===== src/rtl/hazard_scheduler_pkg.sv =====
// Shared definitions for the hazard scheduler slice.
// Holds the id_ctrl field positions, the scheduler state encoding and the
// default geometry parameters.
package hazard_scheduler_pkg;

  // id_ctrl field positions
  localparam int RS_HI        = 24;
  localparam int RS_LO        = 20;
  localparam int RT_HI        = 19;
  localparam int RT_LO        = 15;
  localparam int RD_HI        = 14;
  localparam int RD_LO        = 10;
  localparam int WR_REGFILE_B = 9;
  localparam int MUX_IMM_B    = 8;
  localparam int ALU_SEL_HI   = 7;
  localparam int ALU_SEL_LO   = 6;
  localparam int MUL_START_B  = 5;
  localparam int MUX2_ALU_B   = 4;
  localparam int WR_MEM_B     = 3;
  localparam int CS_WB2_B     = 2;
  localparam int BRANCH_B     = 1;
  localparam int JMP_B        = 0;

  // Geometry defaults: EX, MEM, WB between issue and register-file write
  localparam int PIPE_DEPTH_DEF = 3;
  localparam int REG_W_DEF      = 5;

  typedef enum logic {
    RUN      = 1'b0,
    MUL_WAIT = 1'b1
  } sched_state_t;

endpackage


===== src/rtl/hazard_scoreboard.sv =====
// In-flight register-write tracker.
// A PIPE_DEPTH-deep shift register of {valid, rd} entries that advances every
// clock, plus a two-port comparator against the ID source registers.
// Ports:
//   clk, rst          clock, asynchronous active-high reset
//   push, push_rd     load entry 0 with {1, push_rd} when push, else empty
//   query_rs/rt       ID source register addresses
//   hit_rs/rt         source matches a valid in-flight destination (r0 never hits)
module hazard_scoreboard
  import hazard_scheduler_pkg::*;
#(
  parameter int PIPE_DEPTH = PIPE_DEPTH_DEF,
  parameter int REG_W      = REG_W_DEF
) (
  input  logic             clk,
  input  logic             rst,
  input  logic             push,
  input  logic [REG_W-1:0] push_rd,
  input  logic [REG_W-1:0] query_rs,
  input  logic [REG_W-1:0] query_rt,
  output logic             hit_rs,
  output logic             hit_rt
);

  logic [PIPE_DEPTH-1:0] vld_q;
  logic [REG_W-1:0]      rd_q [PIPE_DEPTH];

  // Shift stage: entry PIPE_DEPTH-1 is in WB and drops out at the next edge
  always_ff @(posedge clk or posedge rst) begin
    if (rst) begin
      vld_q <= '0;
      for (int i = 0; i < PIPE_DEPTH; i++) rd_q[i] <= '0;
    end else begin
      vld_q[0] <= push;
      rd_q[0]  <= push ? push_rd : '0;
      for (int i = 1; i < PIPE_DEPTH; i++) begin
        vld_q[i] <= vld_q[i-1];
        rd_q[i]  <= rd_q[i-1];
      end
    end
  end

  always_comb begin
    hit_rs = 1'b0;
    hit_rt = 1'b0;
    for (int i = 0; i < PIPE_DEPTH; i++) begin
      if (vld_q[i] && (rd_q[i] == query_rs) && (query_rs != '0)) hit_rs = 1'b1;
      if (vld_q[i] && (rd_q[i] == query_rt) && (query_rt != '0)) hit_rt = 1'b1;
    end
  end

endmodule


===== src/rtl/hazard_scheduler.sv =====
// Issue/stall/bubble/flush sequencer for the single-issue pipeline.
// No forwarding: RAW hazards stall until the producer retires from WB.
// The multi-cycle multiplier holds the whole pipeline from issue to mul_done.
// Ports:
//   clk, rst          clock, asynchronous active-high reset
//   id_valid, id_ctrl ID-stage instruction and its 25-bit decoded control word
//   ex_branch_taken   taken BNE resolving in EX
//   mul_done          multiplier result pulse
//   issue             ID instruction advances to EX
//   pc_stall          hold PC
//   if_id_stall       hold IF/ID
//   id_ex_bubble      load all-zero control into ID/EX
//   if_id_flush       clear IF/ID at the next edge
//   mul_busy          registered, high while waiting on the multiplier
module hazard_scheduler
  import hazard_scheduler_pkg::*;
#(
  parameter int PIPE_DEPTH = PIPE_DEPTH_DEF,
  parameter int REG_W      = REG_W_DEF
) (
  input  logic        clk,
  input  logic        rst,
  input  logic        id_valid,
  input  logic [24:0] id_ctrl,
  input  logic        ex_branch_taken,
  input  logic        mul_done,
  output logic        issue,
  output logic        pc_stall,
  output logic        if_id_stall,
  output logic        id_ex_bubble,
  output logic        if_id_flush,
  output logic        mul_busy
);

  sched_state_t     state_q, state_d;
  logic [REG_W-1:0] mul_rd_q, mul_rd_d;

  logic [REG_W-1:0] rs, rt, rd;
  logic             wr_regfile, mux_imm, mul_start, wr_mem, jmp;
  logic             uses_rs, uses_rt, hit_rs, hit_rt, hazard;
  logic             push;
  logic [REG_W-1:0] push_rd;
  logic             unused_ctrl;

  assign rs         = id_ctrl[RS_HI:RS_LO];
  assign rt         = id_ctrl[RT_HI:RT_LO];
  assign rd         = id_ctrl[RD_HI:RD_LO];
  assign wr_regfile = id_ctrl[WR_REGFILE_B];
  assign mux_imm    = id_ctrl[MUX_IMM_B];
  assign mul_start  = id_ctrl[MUL_START_B];
  assign wr_mem     = id_ctrl[WR_MEM_B];
  assign jmp        = id_ctrl[JMP_B];

  // Datapath-only fields; the scheduler never looks at them
  assign unused_ctrl = ^{id_ctrl[ALU_SEL_HI:ALU_SEL_LO], id_ctrl[MUX2_ALU_B],
                         id_ctrl[CS_WB2_B], id_ctrl[BRANCH_B]};

  // Jumps carry no rs; stores read rt even though they use the immediate
  assign uses_rs = !jmp;
  assign uses_rt = !mux_imm | wr_mem;

  // A MUL destination reaches the scoreboard on the mul_done cycle, so any
  // consumer waiting in ID is covered by the scoreboard once RUN resumes.
  assign hazard = id_valid & ((uses_rs & hit_rs) | (uses_rt & hit_rt));

  assign mul_busy = (state_q == MUL_WAIT);

  hazard_scoreboard #(
    .PIPE_DEPTH (PIPE_DEPTH),
    .REG_W      (REG_W)
  ) u_scoreboard (
    .clk      (clk),
    .rst      (rst),
    .push     (push),
    .push_rd  (push_rd),
    .query_rs (rs),
    .query_rt (rt),
    .hit_rs   (hit_rs),
    .hit_rt   (hit_rt)
  );

  always_ff @(posedge clk or posedge rst) begin
    if (rst) begin
      state_q  <= RUN;
      mul_rd_q <= '0;
    end else begin
      state_q  <= state_d;
      mul_rd_q <= mul_rd_d;
    end
  end

  always_comb begin
    state_d      = state_q;
    mul_rd_d     = mul_rd_q;
    issue        = 1'b0;
    pc_stall     = 1'b0;
    if_id_stall  = 1'b0;
    id_ex_bubble = 1'b0;
    if_id_flush  = 1'b0;
    push         = 1'b0;
    push_rd      = '0;
    case (state_q)
      RUN: begin
        if (ex_branch_taken) begin
          // Wrong-path ID instruction is dropped, MUL included
          if_id_flush  = 1'b1;
          id_ex_bubble = 1'b1;
        end else if (hazard) begin
          pc_stall     = 1'b1;
          if_id_stall  = 1'b1;
          id_ex_bubble = 1'b1;
        end else if (id_valid) begin
          issue = 1'b1;
          if (mul_start) begin
            mul_rd_d = rd;
            state_d  = MUL_WAIT;
          end else begin
            if_id_flush = jmp;
            if (wr_regfile && (rd != '0)) begin
              push    = 1'b1;
              push_rd = rd;
            end
          end
        end
      end
      MUL_WAIT: begin
        pc_stall     = 1'b1;
        if_id_stall  = 1'b1;
        id_ex_bubble = 1'b1;
        if (mul_done) begin
          state_d = RUN;
          if (mul_rd_q != '0) begin
            push    = 1'b1;
            push_rd = mul_rd_q;
          end
        end
      end
      default: state_d = RUN;
    endcase
  end

endmodule


===== config.mk =====
export PLATFORM = asap7
export DESIGN_NAME = hazard_scheduler
export DESIGN_NICKNAME = d
export VERILOG_FILES = /design/src/rtl/hazard_scheduler_pkg.sv /design/src/rtl/hazard_scoreboard.sv /design/src/rtl/hazard_scheduler.sv
export SDC_FILE = /design/constraint.sdc
export NUM_CORES = 1
export LEC_CHECK = 0
export BUFFER_PORTS_ARGS = -buffer_cell BUFx4_ASAP7_75t_R
export CAP_MARGIN = 20
export CORE_MARGIN = 1
export CORE_UTILIZATION = 45
export CORNER = WC
export CTS_BUF_LIST = BUFx8_ASAP7_75t_R
export CTS_CLUSTER_DIAMETER = 40
export DETAILED_ROUTE_END_ITERATION = 10
export PLACE_DENSITY = 0.69
export SLEW_MARGIN = 25
export SYNTH_ARGS = -nofsm -noshare
export SYNTH_HDL_FRONTEND = slang
export SYNTH_SLANG_ARGS = --single-unit
export TNS_END_PERCENT = 50

===== constraint.sdc =====
# times in ps, capacitances in fF
create_clock -name clk -period 1310 [get_ports clk]
set_input_delay 65.5 -clock clk [delete_from_list [all_inputs] [get_ports clk]]
set_output_delay 65.5 -clock clk [all_outputs]
set_load 3 [all_outputs]

* After elaboration in Yosys (flattened, before gate mapping)
Index checks and enable logic that the tools add are counted.
** Operators by class
- Bitwise logic cells :: 8
- $lt $le $gt $ge :: 0
- Multipliers :: 0
- Div/mod/pow operators :: 0
- Multiplexer cells :: 43
- Equal/unequal tests :: 6
- Reduce and logical (&&, ||, !) cells :: 20
- Shift operators :: 0
- Add/subtract/negate cells :: 0
** Operators by type and width (count)
- two-way mux 5 bit :: 8
- == test 5 bit :: 6
- two-way mux 1 bit :: 30
- nonzero test 5 bit :: 4
- logical AND 1 bit :: 13
- case mux 5 bit (2 select lines) :: 1
- case mux 1 bit (2 select lines) :: 4
- AND reduction 5 bit :: 1
- bitwise AND 1 bit :: 3
- inverter 1 bit :: 3
- logical NOT 1 bit :: 2
- bitwise OR 1 bit :: 2
** Word-level totals
- Bits in writable memories :: 0
- Latch bits :: 0
- Memories :: 0
- Memory bits (read-only) :: 0
- Register bits after elaboration :: 24

* Depth between registers and ports, before layout
Gate-level depths: netlist (run 1).
- Depth after elaboration :: 13
- Gate-level depth with buffers :: 8
- Depth with buffers taken out :: 6

* Hierarchy
From an unflattened synthesis (run 1), not the netlist that was laid out.
** Unflattened totals
- Cell total of the unflattened synthesis :: 147
- Area, all modules :: 22.030 um2
** Modules (own cells, without submodules)
- hazard_scoreboard :: cells each 83, times used 1, seq. area each 6.823 um2, area each 14.493 um2
- hazard_scheduler :: cells each 64, times used 1, seq. area each 2.274 um2, area each 7.538 um2

* Least setup slack after synthesis (run 1)
OpenSTA, ideal clock, no wires.
- Path type :: flip-flop to output port
- From :: register u_scoreboard.rd_q[8] (netlist name)
- To :: output pc_stall
- Arrival time :: 447.0 ps
- Buffers on the path :: 2
- Cell stages (with the launch flop) :: 9
- Path slack :: 797.5 ps
- Path through :: DFFASRHQNx1 > XNOR2x1 > OR4x1 > OR3x1 > AO21x1 > BUFx6f > AO21x1 > OAI21x1 > BUFx2
** On the way
- Word-level cells in the longest chain between the ends :: 11
- Elaborated cells between the ends (all ways) :: 17
- Those cells by class :: eq/ne (2); mux (7); bitwise (4); reduce/logical (4)
** Ends and longest elaborated chain
- start, declared :: RTL line hazard_scoreboard.sv:26 : logic [REG_W-1:0] rd_q [PIPE_DEPTH];
- start signal, assigned by index :: RTL line hazard_scoreboard.sv:38 : rd_q[i] <= rd_q[i-1];
- == test 5 bit (on tied branches) :: RTL line hazard_scoreboard.sv:47, hazard_scoreboard.sv:48
- logical AND 1 bit (on tied branches) (2 in a row) :: RTL line hazard_scoreboard.sv:47, hazard_scoreboard.sv:48
- two-way mux 1 bit (on tied branches) (2 in a row) :: RTL line hazard_scoreboard.sv:47, hazard_scoreboard.sv:48
- bitwise AND 1 bit :: RTL line hazard_scheduler.sv:64 : assign hazard = id_valid & ((uses_rs & hit_rs) | (uses_rt & hit_rt));
- bitwise OR 1 bit (*) :: RTL line hazard_scheduler.sv:64
- bitwise AND 1 bit (*) :: RTL line hazard_scheduler.sv:64
- two-way mux 1 bit (*) (2 in a row)
- case mux 1 bit (2 select lines) (*)
- end, declared :: RTL line hazard_scheduler.sv:28 : output logic pc_stall,
Mark *: on every way between the ends. The rest lies on a longest branch, timed or not.

* Final worst setup path (run 1)
- From :: register u_scoreboard.rd_q[8] (netlist name)
- To :: output id_ex_bubble
** On the way
- Word-level cells in the longest chain between the ends :: 11
- Elaborated cells between the ends (all ways) :: 17
- Those cells by class :: eq/ne (2); mux (7); bitwise (4); reduce/logical (4)
** Ends and longest elaborated chain
- == test 5 bit (on tied branches) :: RTL line hazard_scoreboard.sv:47, hazard_scoreboard.sv:48
- logical AND 1 bit (on tied branches) (2 in a row) :: RTL line hazard_scoreboard.sv:47, hazard_scoreboard.sv:48
- two-way mux 1 bit (on tied branches) (2 in a row) :: RTL line hazard_scoreboard.sv:47, hazard_scoreboard.sv:48
- bitwise AND 1 bit :: RTL line hazard_scheduler.sv:64
- bitwise OR 1 bit (*) :: RTL line hazard_scheduler.sv:64
- bitwise AND 1 bit (*) :: RTL line hazard_scheduler.sv:64
- two-way mux 1 bit (*) :: RTL line hazard_scheduler.sv:108 : end else if (hazard) begin
- two-way mux 1 bit (*) :: RTL line hazard_scheduler.sv:104 : if (ex_branch_taken) begin
- case mux 1 bit (2 select lines) (*) :: RTL line hazard_scheduler.sv:102 : case (state_q)
- end, declared :: RTL line hazard_scheduler.sv:30 : output logic id_ex_bubble,
Marks and branches as above.

==> qor.yml, run 1 <==
drtPass1Iterations: 2
postCtsSetupBuffers: 0
nets: 219
worstPathRequired_ps: 1245
cts.path.max_buffers: 2
clk_pin_slew_ps: 24
drc: 0
crit_arrival_ps: 563
synth_seq_cells: 24
layout_min_cycle_time_ps: 628
place_ws_ps: 759
grt_max_degree: 25
ys_warn_count: 1
drv_cap: 0
worst_pin_slew_ps: 157
dr.first_iter.drc_count: 9
wl_per_cell_um: 1.72
seq_power_share_pct: 40.4
fillers: 248
area_growth_pct: 23.0
design_area_um2: 27.9
worst_slack_ps: 682
htreeDepth: 1
r2r-start: "u_scoreboard.rd_q[8]$_DFF_PP0_"
finalClockSkew_ps: 3.29
wl_um: 410
fmax_mhz: 1590
diodes: 0
irDropWorstVdd_mv: 0.442
gr-usage-all-layers_pct: 6.56
gp_congestion: 0.544
slew_headroom_pct: 50.9
hp-start: "mul_done"
start_util_pct: 45.7
cts_made_buffers: 3
use_m2_pct: 13.2
ant_nets: 0
rsz0062_at_grt: "false"
crit_path_start_kind: "flip-flop"
die_h_um: 9.10
crit_path_end_kind: "output port"
use_m4_pct: 2.47
p_leak_uw: 0.248
via_per_inst: 6.12
synth-async-reset-ratio_pct: 100
syn_inst: 141
drv_slew: 0
synth_cell_type_count: 31
syn_area_um2: 22.7
grt_pass1_wl_um: 660
status: "finished clean"
hold_viol: 0
hp-class: "in -> reg"
yosysSeqAreaShare_pct: 40.1
startpoint: "u_scoreboard.rd_q[8]$_DFF_PP0_"
clock_latency_ps: 64
finalCritPeriodShare_pct: 48.0
top_usage_layer: "M3"
numPortBuffers: 30
intPower_uw: 27.5
combPwrFrac_pct: 31.9
final_cell_mix: "30 x BUFx4, 26 x INVx1, 24 x DFFASRHQNx1, 24 x TIEHIx1, 19 x XOR2x2"
p_per_area_nw_per_um2: 1400
drive_gt1_share_pct: 40.1
pwr-share-clk_pct: 27.7
rows: 26
vias: 1463
cts_resized: 0
dieArea_um2: 82.8
hold_buffers: 0
grt_util_m3_pct: 14.2
p_sw_share_pct: 29.0
setup_tns_ps: 0
worst_hold_slack_ps: 19.0
setup_viol: 0
hpwl_um: 340
core_um2: 49.7
mostFrequentLayoutCell: "BUFx4"
ys.flop_type: "DFFASRHQNx1"
place_area_um2: 27.4
avgSynthCellArea_um2: 0.161
grt_overflow: 0
cts-root-buf: "BUFx8"
fp.dieW_um: 9.10
path_class: "reg -> out"
cts_sinks: 24
path_max_fanout: 8
power.switching_uw: 11.4
io_pins: 36
cts_tree: "done"
grt_pass1_vias: 1448
[final timing paths]
check / endpoint / slack (ps) / depth (start not counted)
setup / recovery: id_ex_bubble / 682 / 7
hold / removal: mul_busy$_DFF_PP0_ / 19 / 2
setup reg to reg: mul_rd_q[2]$_DFFE_PP0P_ / 775 / 6
hold reg to reg: u_scoreboard.vld_q[2]$_DFF_PP0_ / 84 / 1
max in group asynchronous: u_scoreboard.rd_q[4]$_DFF_PP0_ / 1200 / 3
min in group asynchronous: mul_rd_q[4]$_DFFE_PP0P_ / 75 / 3
[registers in the layout, indices dropped and copies added, names as in the netlist]
signal              cells
u_scoreboard.vld_q      3
mul_rd_q                5
u_scoreboard.rd_q      15
mul_busy                1
[power by group through the flow]
stage | logic (uW) | registers (uW) | clock network (uW)
6_report | 12.5 | 15.8 | 10.8
5_1_grt | 13.0 | 15.9 | 11.4
3_5_place_dp | 12.5 | 16.1 | 0
4_1_cts | 12.5 | 15.8 | 11.1
3_3_place_gp | 12.3 | 16.1 | 0
2_1_floorplan | 9.57 | 15.6 | 0
[cells in the mapped netlist (3+ instances only)]
master / count / area, um2
OA21x2: 3 / 0.306
XOR2x2: 19 / 3.05
OR5x1: 3 / 0.350
BUFx2: 4 / 0.292
AND2x2: 4 / 0.350
OA31x2: 5 / 1.09
BUFx3: 6 / 0.525
XNOR2x1: 6 / 1.05
INVx1: 26 / 1.14
AO31x2: 5 / 1.17
DFFASRHQNx1: 24 / 9.10
AND4x1: 5 / 0.510
AO32x1: 7 / 0.816
[cell families after synthesis]
| group | Yosys count | synth area share, % |
|---|---|---|
| AOI/OAI and AO/OA | 29 | 19.9 |
| xor gates and xnor gates | 26 | 18.8 |
| buffers and inverters | 37 | 9.25 |
| DFF | 24 | 40.1 |
| other | 1 | 0.193 |
| and+or+nand+nor | 24 | 11.8 |
[cell type report]
| class | count | area, um2 | share of cell area [%] |
|---|---|---|---|
| Sequential cell | 24 | 9.10 | 32.6 |
| Multi-Input combinational cell | 79 | 11.4 | 41.0 |
| Tie cell | 24 | 1.05 | 3.76 |
| Tap cell | 52 | 1.52 | 5.43 |
| Timing Repair Buffer | 31 | 3.13 | 11.2 |
| Inverter | 26 | 1.14 | 4.08 |
| Clock buffer | 3 | 0.525 | 1.88 |
[through the flow]
| step | power, uW | instances | util (%) |
|---|---|---|---|
| 3_3_place_gp | 28.3 | 236 | 55.1 |
| 6_report | 39.2 | 239 | 56.2 |
| 5_1_grt | 40.4 | 239 | 56.2 |
| 2_1_floorplan | 25.2 | 164 | - |
| 4_1_cts | 39.4 | 239 | 56.2 |
| 3_5_place_dp | 28.5 | 236 | 55.1 |
[layer usage]
layer  up-vias  wire (um)
M5           0         15
M1         537          -
M7           -          0
M3          88        212
M2         820        137
M4          18         45
M6           0          0
[critical path, cell delays in order, from the launching register on]
cell         delay, ps
DFFASRHQNx1        121
XNOR2x1             45
OR4x1               65
OR3x1               47
AO21x1              75
AO21x1              62
NAND3x1             33
BUFx4               50
Power figures use the tool's default switching activity.
==> inputs of run 2 (changes only) <==
--- a/config.mk
+++ b/config.mk
@@ -13,7 +13,7 @@
 export CTS_BUF_LIST = BUFx8_ASAP7_75t_R
 export CTS_CLUSTER_DIAMETER = 40
 export DETAILED_ROUTE_END_ITERATION = 10
-export PLACE_DENSITY = 0.69
+export PLACE_DENSITY = 0.71
 export SLEW_MARGIN = 25
 export SYNTH_ARGS = -nofsm -noshare
 export SYNTH_HDL_FRONTEND = slang
==> constraint.sdc (replaced) <==
# times in ps, capacitances in fF
create_clock -name clk -period 570 [get_ports clk]
set_input_delay 28.5 -clock clk [delete_from_list [all_inputs] [get_ports clk]]
set_output_delay 28.5 -clock clk [all_outputs]
set_load 3 [all_outputs]
==> run 2 against run 1 <==
Clock skew decreased by 0.94 ps. Cell area increased by 0.78%. First-iteration DRC count grew to 2.8 times the previous value. Non-clock buffer count grew 3. Critical endpoint unchanged. Critical path type unchanged. Routed wire length is 1.5% higher. Power is 130% higher.
==> qor.yml, run 2 (synthesized netlist as in run 1, its figures left out) <==
status: "finished clean"
crit_path_cell_trace: "XNOR2x1, OR4x1, OR3x1, AO21x1, AO21x1, NAND3x1, BUFx4"
gp_congestion: 0.549  # +0.90%
slew_headroom_pct: 53.9  # +3.0 points
cts_made_buffers: 3  # unchanged
worst_slack_ps: 21.3  # -660 ps
finalCritPeriodShare_pct: 96.3
place_area_um2: 27.5  # +0.27%
hold_viol: 0  # unchanged
worst_pin_slew_ps: 148  # -9.47 ps
hp-class: "in -> reg"
cts-root-buf: "BUFx8"
dieArea_um2: 82.8  # unchanged
start_util_pct: 45.7  # unchanged
grt_max_degree: 19  # -24%
p_sw_share_pct: 29.4  # +0.38 points
wl_per_cell_um: 1.72  # +0.21%
via_per_inst: 6.05  # -1.1%
wl_um: 416  # +1.5%
numPortBuffers: 30  # unchanged
design_area_um2: 28.1  # +0.78%
seq_power_share_pct: 40.2  # -0.2 points
fp.dieW_um: 9.10  # unchanged
diodes: 0  # unchanged
drc: 0  # unchanged
drv_slew: 0  # unchanged
final_cell_mix: "30 x BUFx4, 26 x INVx1, 24 x DFFASRHQNx1, 24 x TIEHIx1, 19 x XOR2x2"
pwr-share-clk_pct: 27.9  # +0.2 points
clk_pin_slew_ps: 24  # about the same
area_growth_pct: 24.0
mostFrequentLayoutCell: "BUFx4"
rsz0062_at_grt: "false"
largest_register_ffs: 15  # unchanged
reg_top3: "u_scoreboard.rd_q: 15 flops, mul_rd_q: 5 flops, u_scoreboard.vld_q: 3 flops"
fmax_mhz: 1820
power.switching_uw: 26.5  # +130%
setup_tns_ps: 0  # unchanged
p_per_area_nw_per_um2: 3210  # +130%
cts.path.max_buffers: 2  # unchanged
place_ws_ps: 89.5  # -670 ps
dr.first_iter.drc_count: 25  # +16
hpwl_um: 348  # +2.4%
intPower_uw: 63.5  # +130%
htreeDepth: 1  # unchanged
cts_tree: "done"
ant_nets: 0  # unchanged
grt_pass1_vias: 1442  # -0.41%
rows: 26  # unchanged
drtPass1Iterations: 2  # unchanged
finalClockSkew_ps: 2.35  # -0.939 ps
grt_pass1_wl_um: 671  # +1.7%
grt_overflow: 0  # unchanged
gr-usage-all-layers_pct: 6.71  # +0.15 points
layout_min_cycle_time_ps: 549
nets: 222  # +1.4%
total_power_uw: 90.2  # +130%
die_h_um: 9.10  # unchanged
io_pins: 36  # unchanged
vias: 1465  # +0.14%
setup_viol: 0  # unchanged
irDropWorstVdd_mv: 1.08  # +140%
drive_gt1_share_pct: 41.1  # +0.95 points
cpPeakStageDelay_ps: 121  # about the same
worstPathRequired_ps: 542  # -703 ps
p_leak_uw: 0.252  # +1.4%
cp_slowest_cell: "DFFASRHQNx1"
path_max_fanout: 4  # -4
core_um2: 49.7  # unchanged
crit_arrival_ps: 520  # -43 ps
combPwrFrac_pct: 31.9  # about the same
path_class: "reg -> out"
drv_cap: 0  # unchanged
crit_path_start_kind: "flip-flop"
cts_sinks: 24  # unchanged
cp_common_cell: "AO21x1"
clock_latency_ps: 64  # about the same
top_register: "u_scoreboard.rd_q"
cts_resized: 0  # unchanged
crit_path_end_kind: "output port"
-- run 2: changes by cell type in the layout (fill, tap and decap cells not counted) --
| cell | previous run | this run |
|---|---|---|
| BUFx2 | 1 | 4 |
-- run 2: path summary, 6_finish.rpt --
check | from | end | slack, ps | cells after the start
max | u_scoreboard.rd_q[8]$_DFF_PP0_ | id_ex_bubble | 21 | 7
min | mul_done | mul_busy$_DFF_PP0_ | 5 | 3
max reg2reg | u_scoreboard.rd_q[12]$_DFF_PP0_ | mul_rd_q[3]$_DFFE_PP0P_ | 89 | 6
min reg2reg | u_scoreboard.vld_q[0]$_DFF_PP0_ | u_scoreboard.vld_q[1]$_DFF_PP0_ | 85 | 1
max in group asynchronous | rst | u_scoreboard.rd_q[4]$_DFF_PP0_ | 430 | 4
min in group asynchronous | rst | u_scoreboard.rd_q[1]$_DFF_PP0_ | 19 | 3
-- run 2: area by class of cell --
| type | instances | area (um2) |
|---|---|---|
| clock buffers | 3 | 0.525 |
| multi-input cells | 79 | 11.4 |
| repair buffers | 34 | 3.35 |
| tie cells | 24 | 1.05 |
| fillers | 246 | 21.5 |
| inverters | 26 | 1.14 |
| well taps | 52 | 1.52 |
| flip-flops and latches | 24 | 9.10 |
-- run 2: metrics by stage --
step / std cells / utilization [%] / hold WS (ps)
4_1_cts: 242 / 56.6 / 3.76
6_report: 242 / 56.6 / 4.68
5_1_grt: 242 / 56.6 / 4.44
3_5_place_dp: 237 / 55.3 / 53.3
2_1_floorplan: 164 / - / 18.7
3_3_place_gp: 237 / 55.3 / 53.1
-- run 2: repair_timing --
action	CTS	global route
endpoints found under the hold margin	7	0
hold buffers	2	0
setup buffers	0	0
-- run 2: power by group through the flow --
stage          registers, uW  clock network (uW)  logic, uW
2_1_floorplan           35.9                   0       21.8
3_3_place_gp            36.8                   0       28.0
3_5_place_dp            36.8                   0       28.6
4_1_cts                 36.3                25.5       28.8
5_1_grt                 36.6                26.5       29.9
6_report                36.3                25.2       28.8
-- run 2: per-layer routing --
layer / vias to the layer above / wire length [um] / share of wire, % / track usage, %
M3: 86 / 215 / 52 / 14.2
M5: 0 / 20 / 4.8 / 2.90
M1: 544 / - / - / -
M6: 0 / 0 / 0 / 0
M2: 810 / 146 / 35 / 13.5
M7: - / 0 / 0 / 0
M4: 25 / 35 / 8.4 / 2.06
-- run 2: worst max-delay path: cells and delay by family, from the launching register on --
kind | cells | cell delay, ps
buffers and inverters | 1 | 49
AND/OR/NAND/NOR | 3 | 141
XOR/XNOR | 1 | 45
AO/OA/AOI/OAI | 2 | 99
flip-flops | 1 | 121
==> inputs of run 3 (changes only) <==
--- a/config.mk
+++ b/config.mk
@@ -13,7 +13,7 @@
 export CTS_BUF_LIST = BUFx8_ASAP7_75t_R
 export CTS_CLUSTER_DIAMETER = 40
 export DETAILED_ROUTE_END_ITERATION = 10
-export PLACE_DENSITY = 0.71
+export PLACE_DENSITY = 0.69
 export SLEW_MARGIN = 25
 export SYNTH_ARGS = -nofsm -noshare
 export SYNTH_HDL_FRONTEND = slang
==> constraint.sdc (replaced) <==
# times in ps, capacitances in fF
create_clock -name clk -period 589 [get_ports clk]
set_input_delay 29.45 -clock clk [delete_from_list [all_inputs] [get_ports clk]]
set_output_delay 29.45 -clock clk [all_outputs]
set_load 3 [all_outputs]
==> run 3 against run 2 <==
Sequential share of layout area down 0.050 points. Final cell count down 0.41%. Critical path type unchanged. Critical endpoint unchanged. Via count down 0.61%. Largest power group unchanged. Routed wire length up 0.24%. Global-route usage about the same.
==> qor.yml, run 3 (synthesized netlist as in run 1, its figures left out) <==
status: "finished clean"
final_cell_mix: "30 x BUFx4, 26 x INVx1, 24 x DFFASRHQNx1, 24 x TIEHIx1, 19 x XOR2x2"
via_per_inst: 6.04  # -0.20%
reg2reg_slack_ps: 87  # about the same
wl_per_cell_um: 1.73  # +0.66%
cts_tree: "done"
wl_um: 417  # +0.24%
worst_pin_slew_ps: 157  # +9.06 ps
crit_arrival_ps: 537  # +17 ps
clock_latency_ps: 64  # about the same
cts_made_buffers: 3  # unchanged
hpwl_um: 346  # -0.49%
ant_nets: 0  # unchanged
setup_viol: 0  # unchanged
crit_buf_inv: 1  # unchanged
setup_tns_ps: 0  # unchanged
cts.path.max_buffers: 2  # unchanged
hp-start: "mul_done"
r2r-start: "u_scoreboard.rd_q[8]$_DFF_PP0_"
min_to: "mul_busy$_DFF_PP0_"
crit_path_cell_trace: "XNOR2x1, OR4x1, OR3x1, AO21x2, AO21x1, NAND3x1, BUFx4"
final_util_pct: 56.7  # +0.088 points
gp_congestion: 0.545  # -0.73%
area_growth_pct: 24.2
finalClockSkew_ps: 2.63  # +0.281 ps
grt_pass1_vias: 1451  # +0.62%
place_area_um2: 27.4  # -0.27%
numPortBuffers: 30  # unchanged
mostFrequentLayoutCell: "BUFx4"
worst_hold_slack_ps: 4.54  # -0.132 ps
p_per_area_nw_per_um2: 3270  # +1.9%
rsz0062_at_grt: "false"
fp.dieW_um: 9.10  # unchanged
grt_overflow: 0  # unchanged
cp_slowest_cell: "DFFASRHQNx1"
largest_register_ffs: 15  # unchanged
vias: 1456  # -0.61%
htreeDepth: 1  # unchanged
finalCritPeriodShare_pct: 96.2
cts_sinks: 24  # unchanged
drive_gt1_share_pct: 41.3  # +0.22 points
nets: 220  # -0.90%
crit_family: "simple AND/OR/NAND/NOR gates"
design_area_um2: 28.2  # +0.16%
reg_top3: "u_scoreboard.rd_q: 15 flops, mul_rd_q: 5 flops, u_scoreboard.vld_q: 3 flops"
core_um2: 49.7  # unchanged
worst_r2r_endpoint: "mul_rd_q[2]$_DFFE_PP0P_"
crit_path_start_kind: "flip-flop"
layout_min_cycle_time_ps: 567
path_max_fanout: 8  # +4
path_class: "reg -> out"
crit_path_end_kind: "output port"
gr-usage-all-layers_pct: 6.67  # -0.048 points
slew_headroom_pct: 51.0  # -2.8 points
drv_cap: 0  # unchanged
drc: 0  # unchanged
fmax_mhz: 1760
cpPeakStageDelay_ps: 121  # about the same
fillers: 260  # +5.7%
hp-class: "in -> reg"
cts-root-buf: "BUFx8"
drtPass1Iterations: 2  # unchanged
hold_path_depth: 3  # unchanged
rows: 26  # unchanged
place_ws_ps: 59.8  # -29.6 ps
irDropWorstVdd_mv: 0.958  # -11%
io_pins: 36  # unchanged
diodes: 0  # unchanged
drv_slew: 0  # unchanged
grt_pass1_wl_um: 670  # -0.15%
dr.first_iter.drc_count: 26  # +4.0%
die_h_um: 9.10  # unchanged
hold_viol: 0  # unchanged
worstPathRequired_ps: 560  # +18 ps
reg2reg_depth: 6  # unchanged
start_util_pct: 45.7  # unchanged
p_leak_uw: 0.253  # +0.51%
grt_max_degree: 25  # +6
dieArea_um2: 82.8  # unchanged
clk_pin_slew_ps: 24  # about the same
top_register: "u_scoreboard.rd_q"
worst_slack_ps: 22.2  # +0.928 ps
==> run 3: what timing repair did <==
action | 4_1_cts | 5_1_grt
setup endpoints to repair | 0 | 3
hold endpoints to repair | 1 | 0
gates resized for setup | 0 | 1
hold buffers | 1 | 0
setup buffers | 0 | 0
==> run 3: how the worst max path moves through the flow <==
stage	from	end	slack, ps	depth (start not counted)
2_1_floorplan	u_scoreboard.rd_q[8]$_DFF_PP0_	pc_stall	113	8
3_5_place_dp	u_scoreboard.rd_q[8]$_DFF_PP0_	mul_rd_q[2]$_DFFE_PP0P_	60	6
4_1_cts	u_scoreboard.rd_q[8]$_DFF_PP0_	id_ex_bubble	0.5	7
6_report	u_scoreboard.rd_q[8]$_DFF_PP0_	id_ex_bubble	22	7
3_3_place_gp	u_scoreboard.rd_q[8]$_DFF_PP0_	mul_rd_q[4]$_DFFE_PP0P_	70	6
5_1_grt	u_scoreboard.rd_q[8]$_DFF_PP0_	id_ex_bubble	12	7
==> run 3: area by class of cell <==
cell class	count	area, um2	area share [%]
Multi-Input combinational cell	79	11.5	40.7
Sequential cell	24	9.10	32.3
Timing Repair Buffer	32	3.21	11.4
Tap cell	52	1.52	5.38
Inverter	26	1.14	4.04
Tie cell	24	1.05	3.73
Clock buffer	4	0.700	2.48
==> run 3: where the power goes <==
part           internal (uW)  switching (uW)
logic                   16.3            11.2
registers               31.5            3.61
clock network           18.0            11.3
==> run 3: per-stage QoR <==
stage	cells	power, uW
after detailed placement	236	63.2
after floorplan	164	55.8
final	241	92.1
after CTS	241	92.5
after global placement	236	62.7
after global routing	241	94.9
==> run 3: worst reg2reg max path: cells and delay by family, from the launching register on <==
| kind | cells | stage delay (ps) |
|---|---|---|
| xor gates and xnor gates | 1 | 45 |
| and+or+nand+nor | 3 | 183 |
| AOI/OAI and AO/OA | 2 | 125 |
| DFF | 1 | 121 |
==> run 3: per-layer routing <==
metal	vias up	GRT usage, %	wire [um]
M7	-	0	0
M6	0	0	0
M5	0	2.36	18
M4	25	2.21	47
M3	95	14.4	216
M2	791	13.3	135
M1	545	-	-
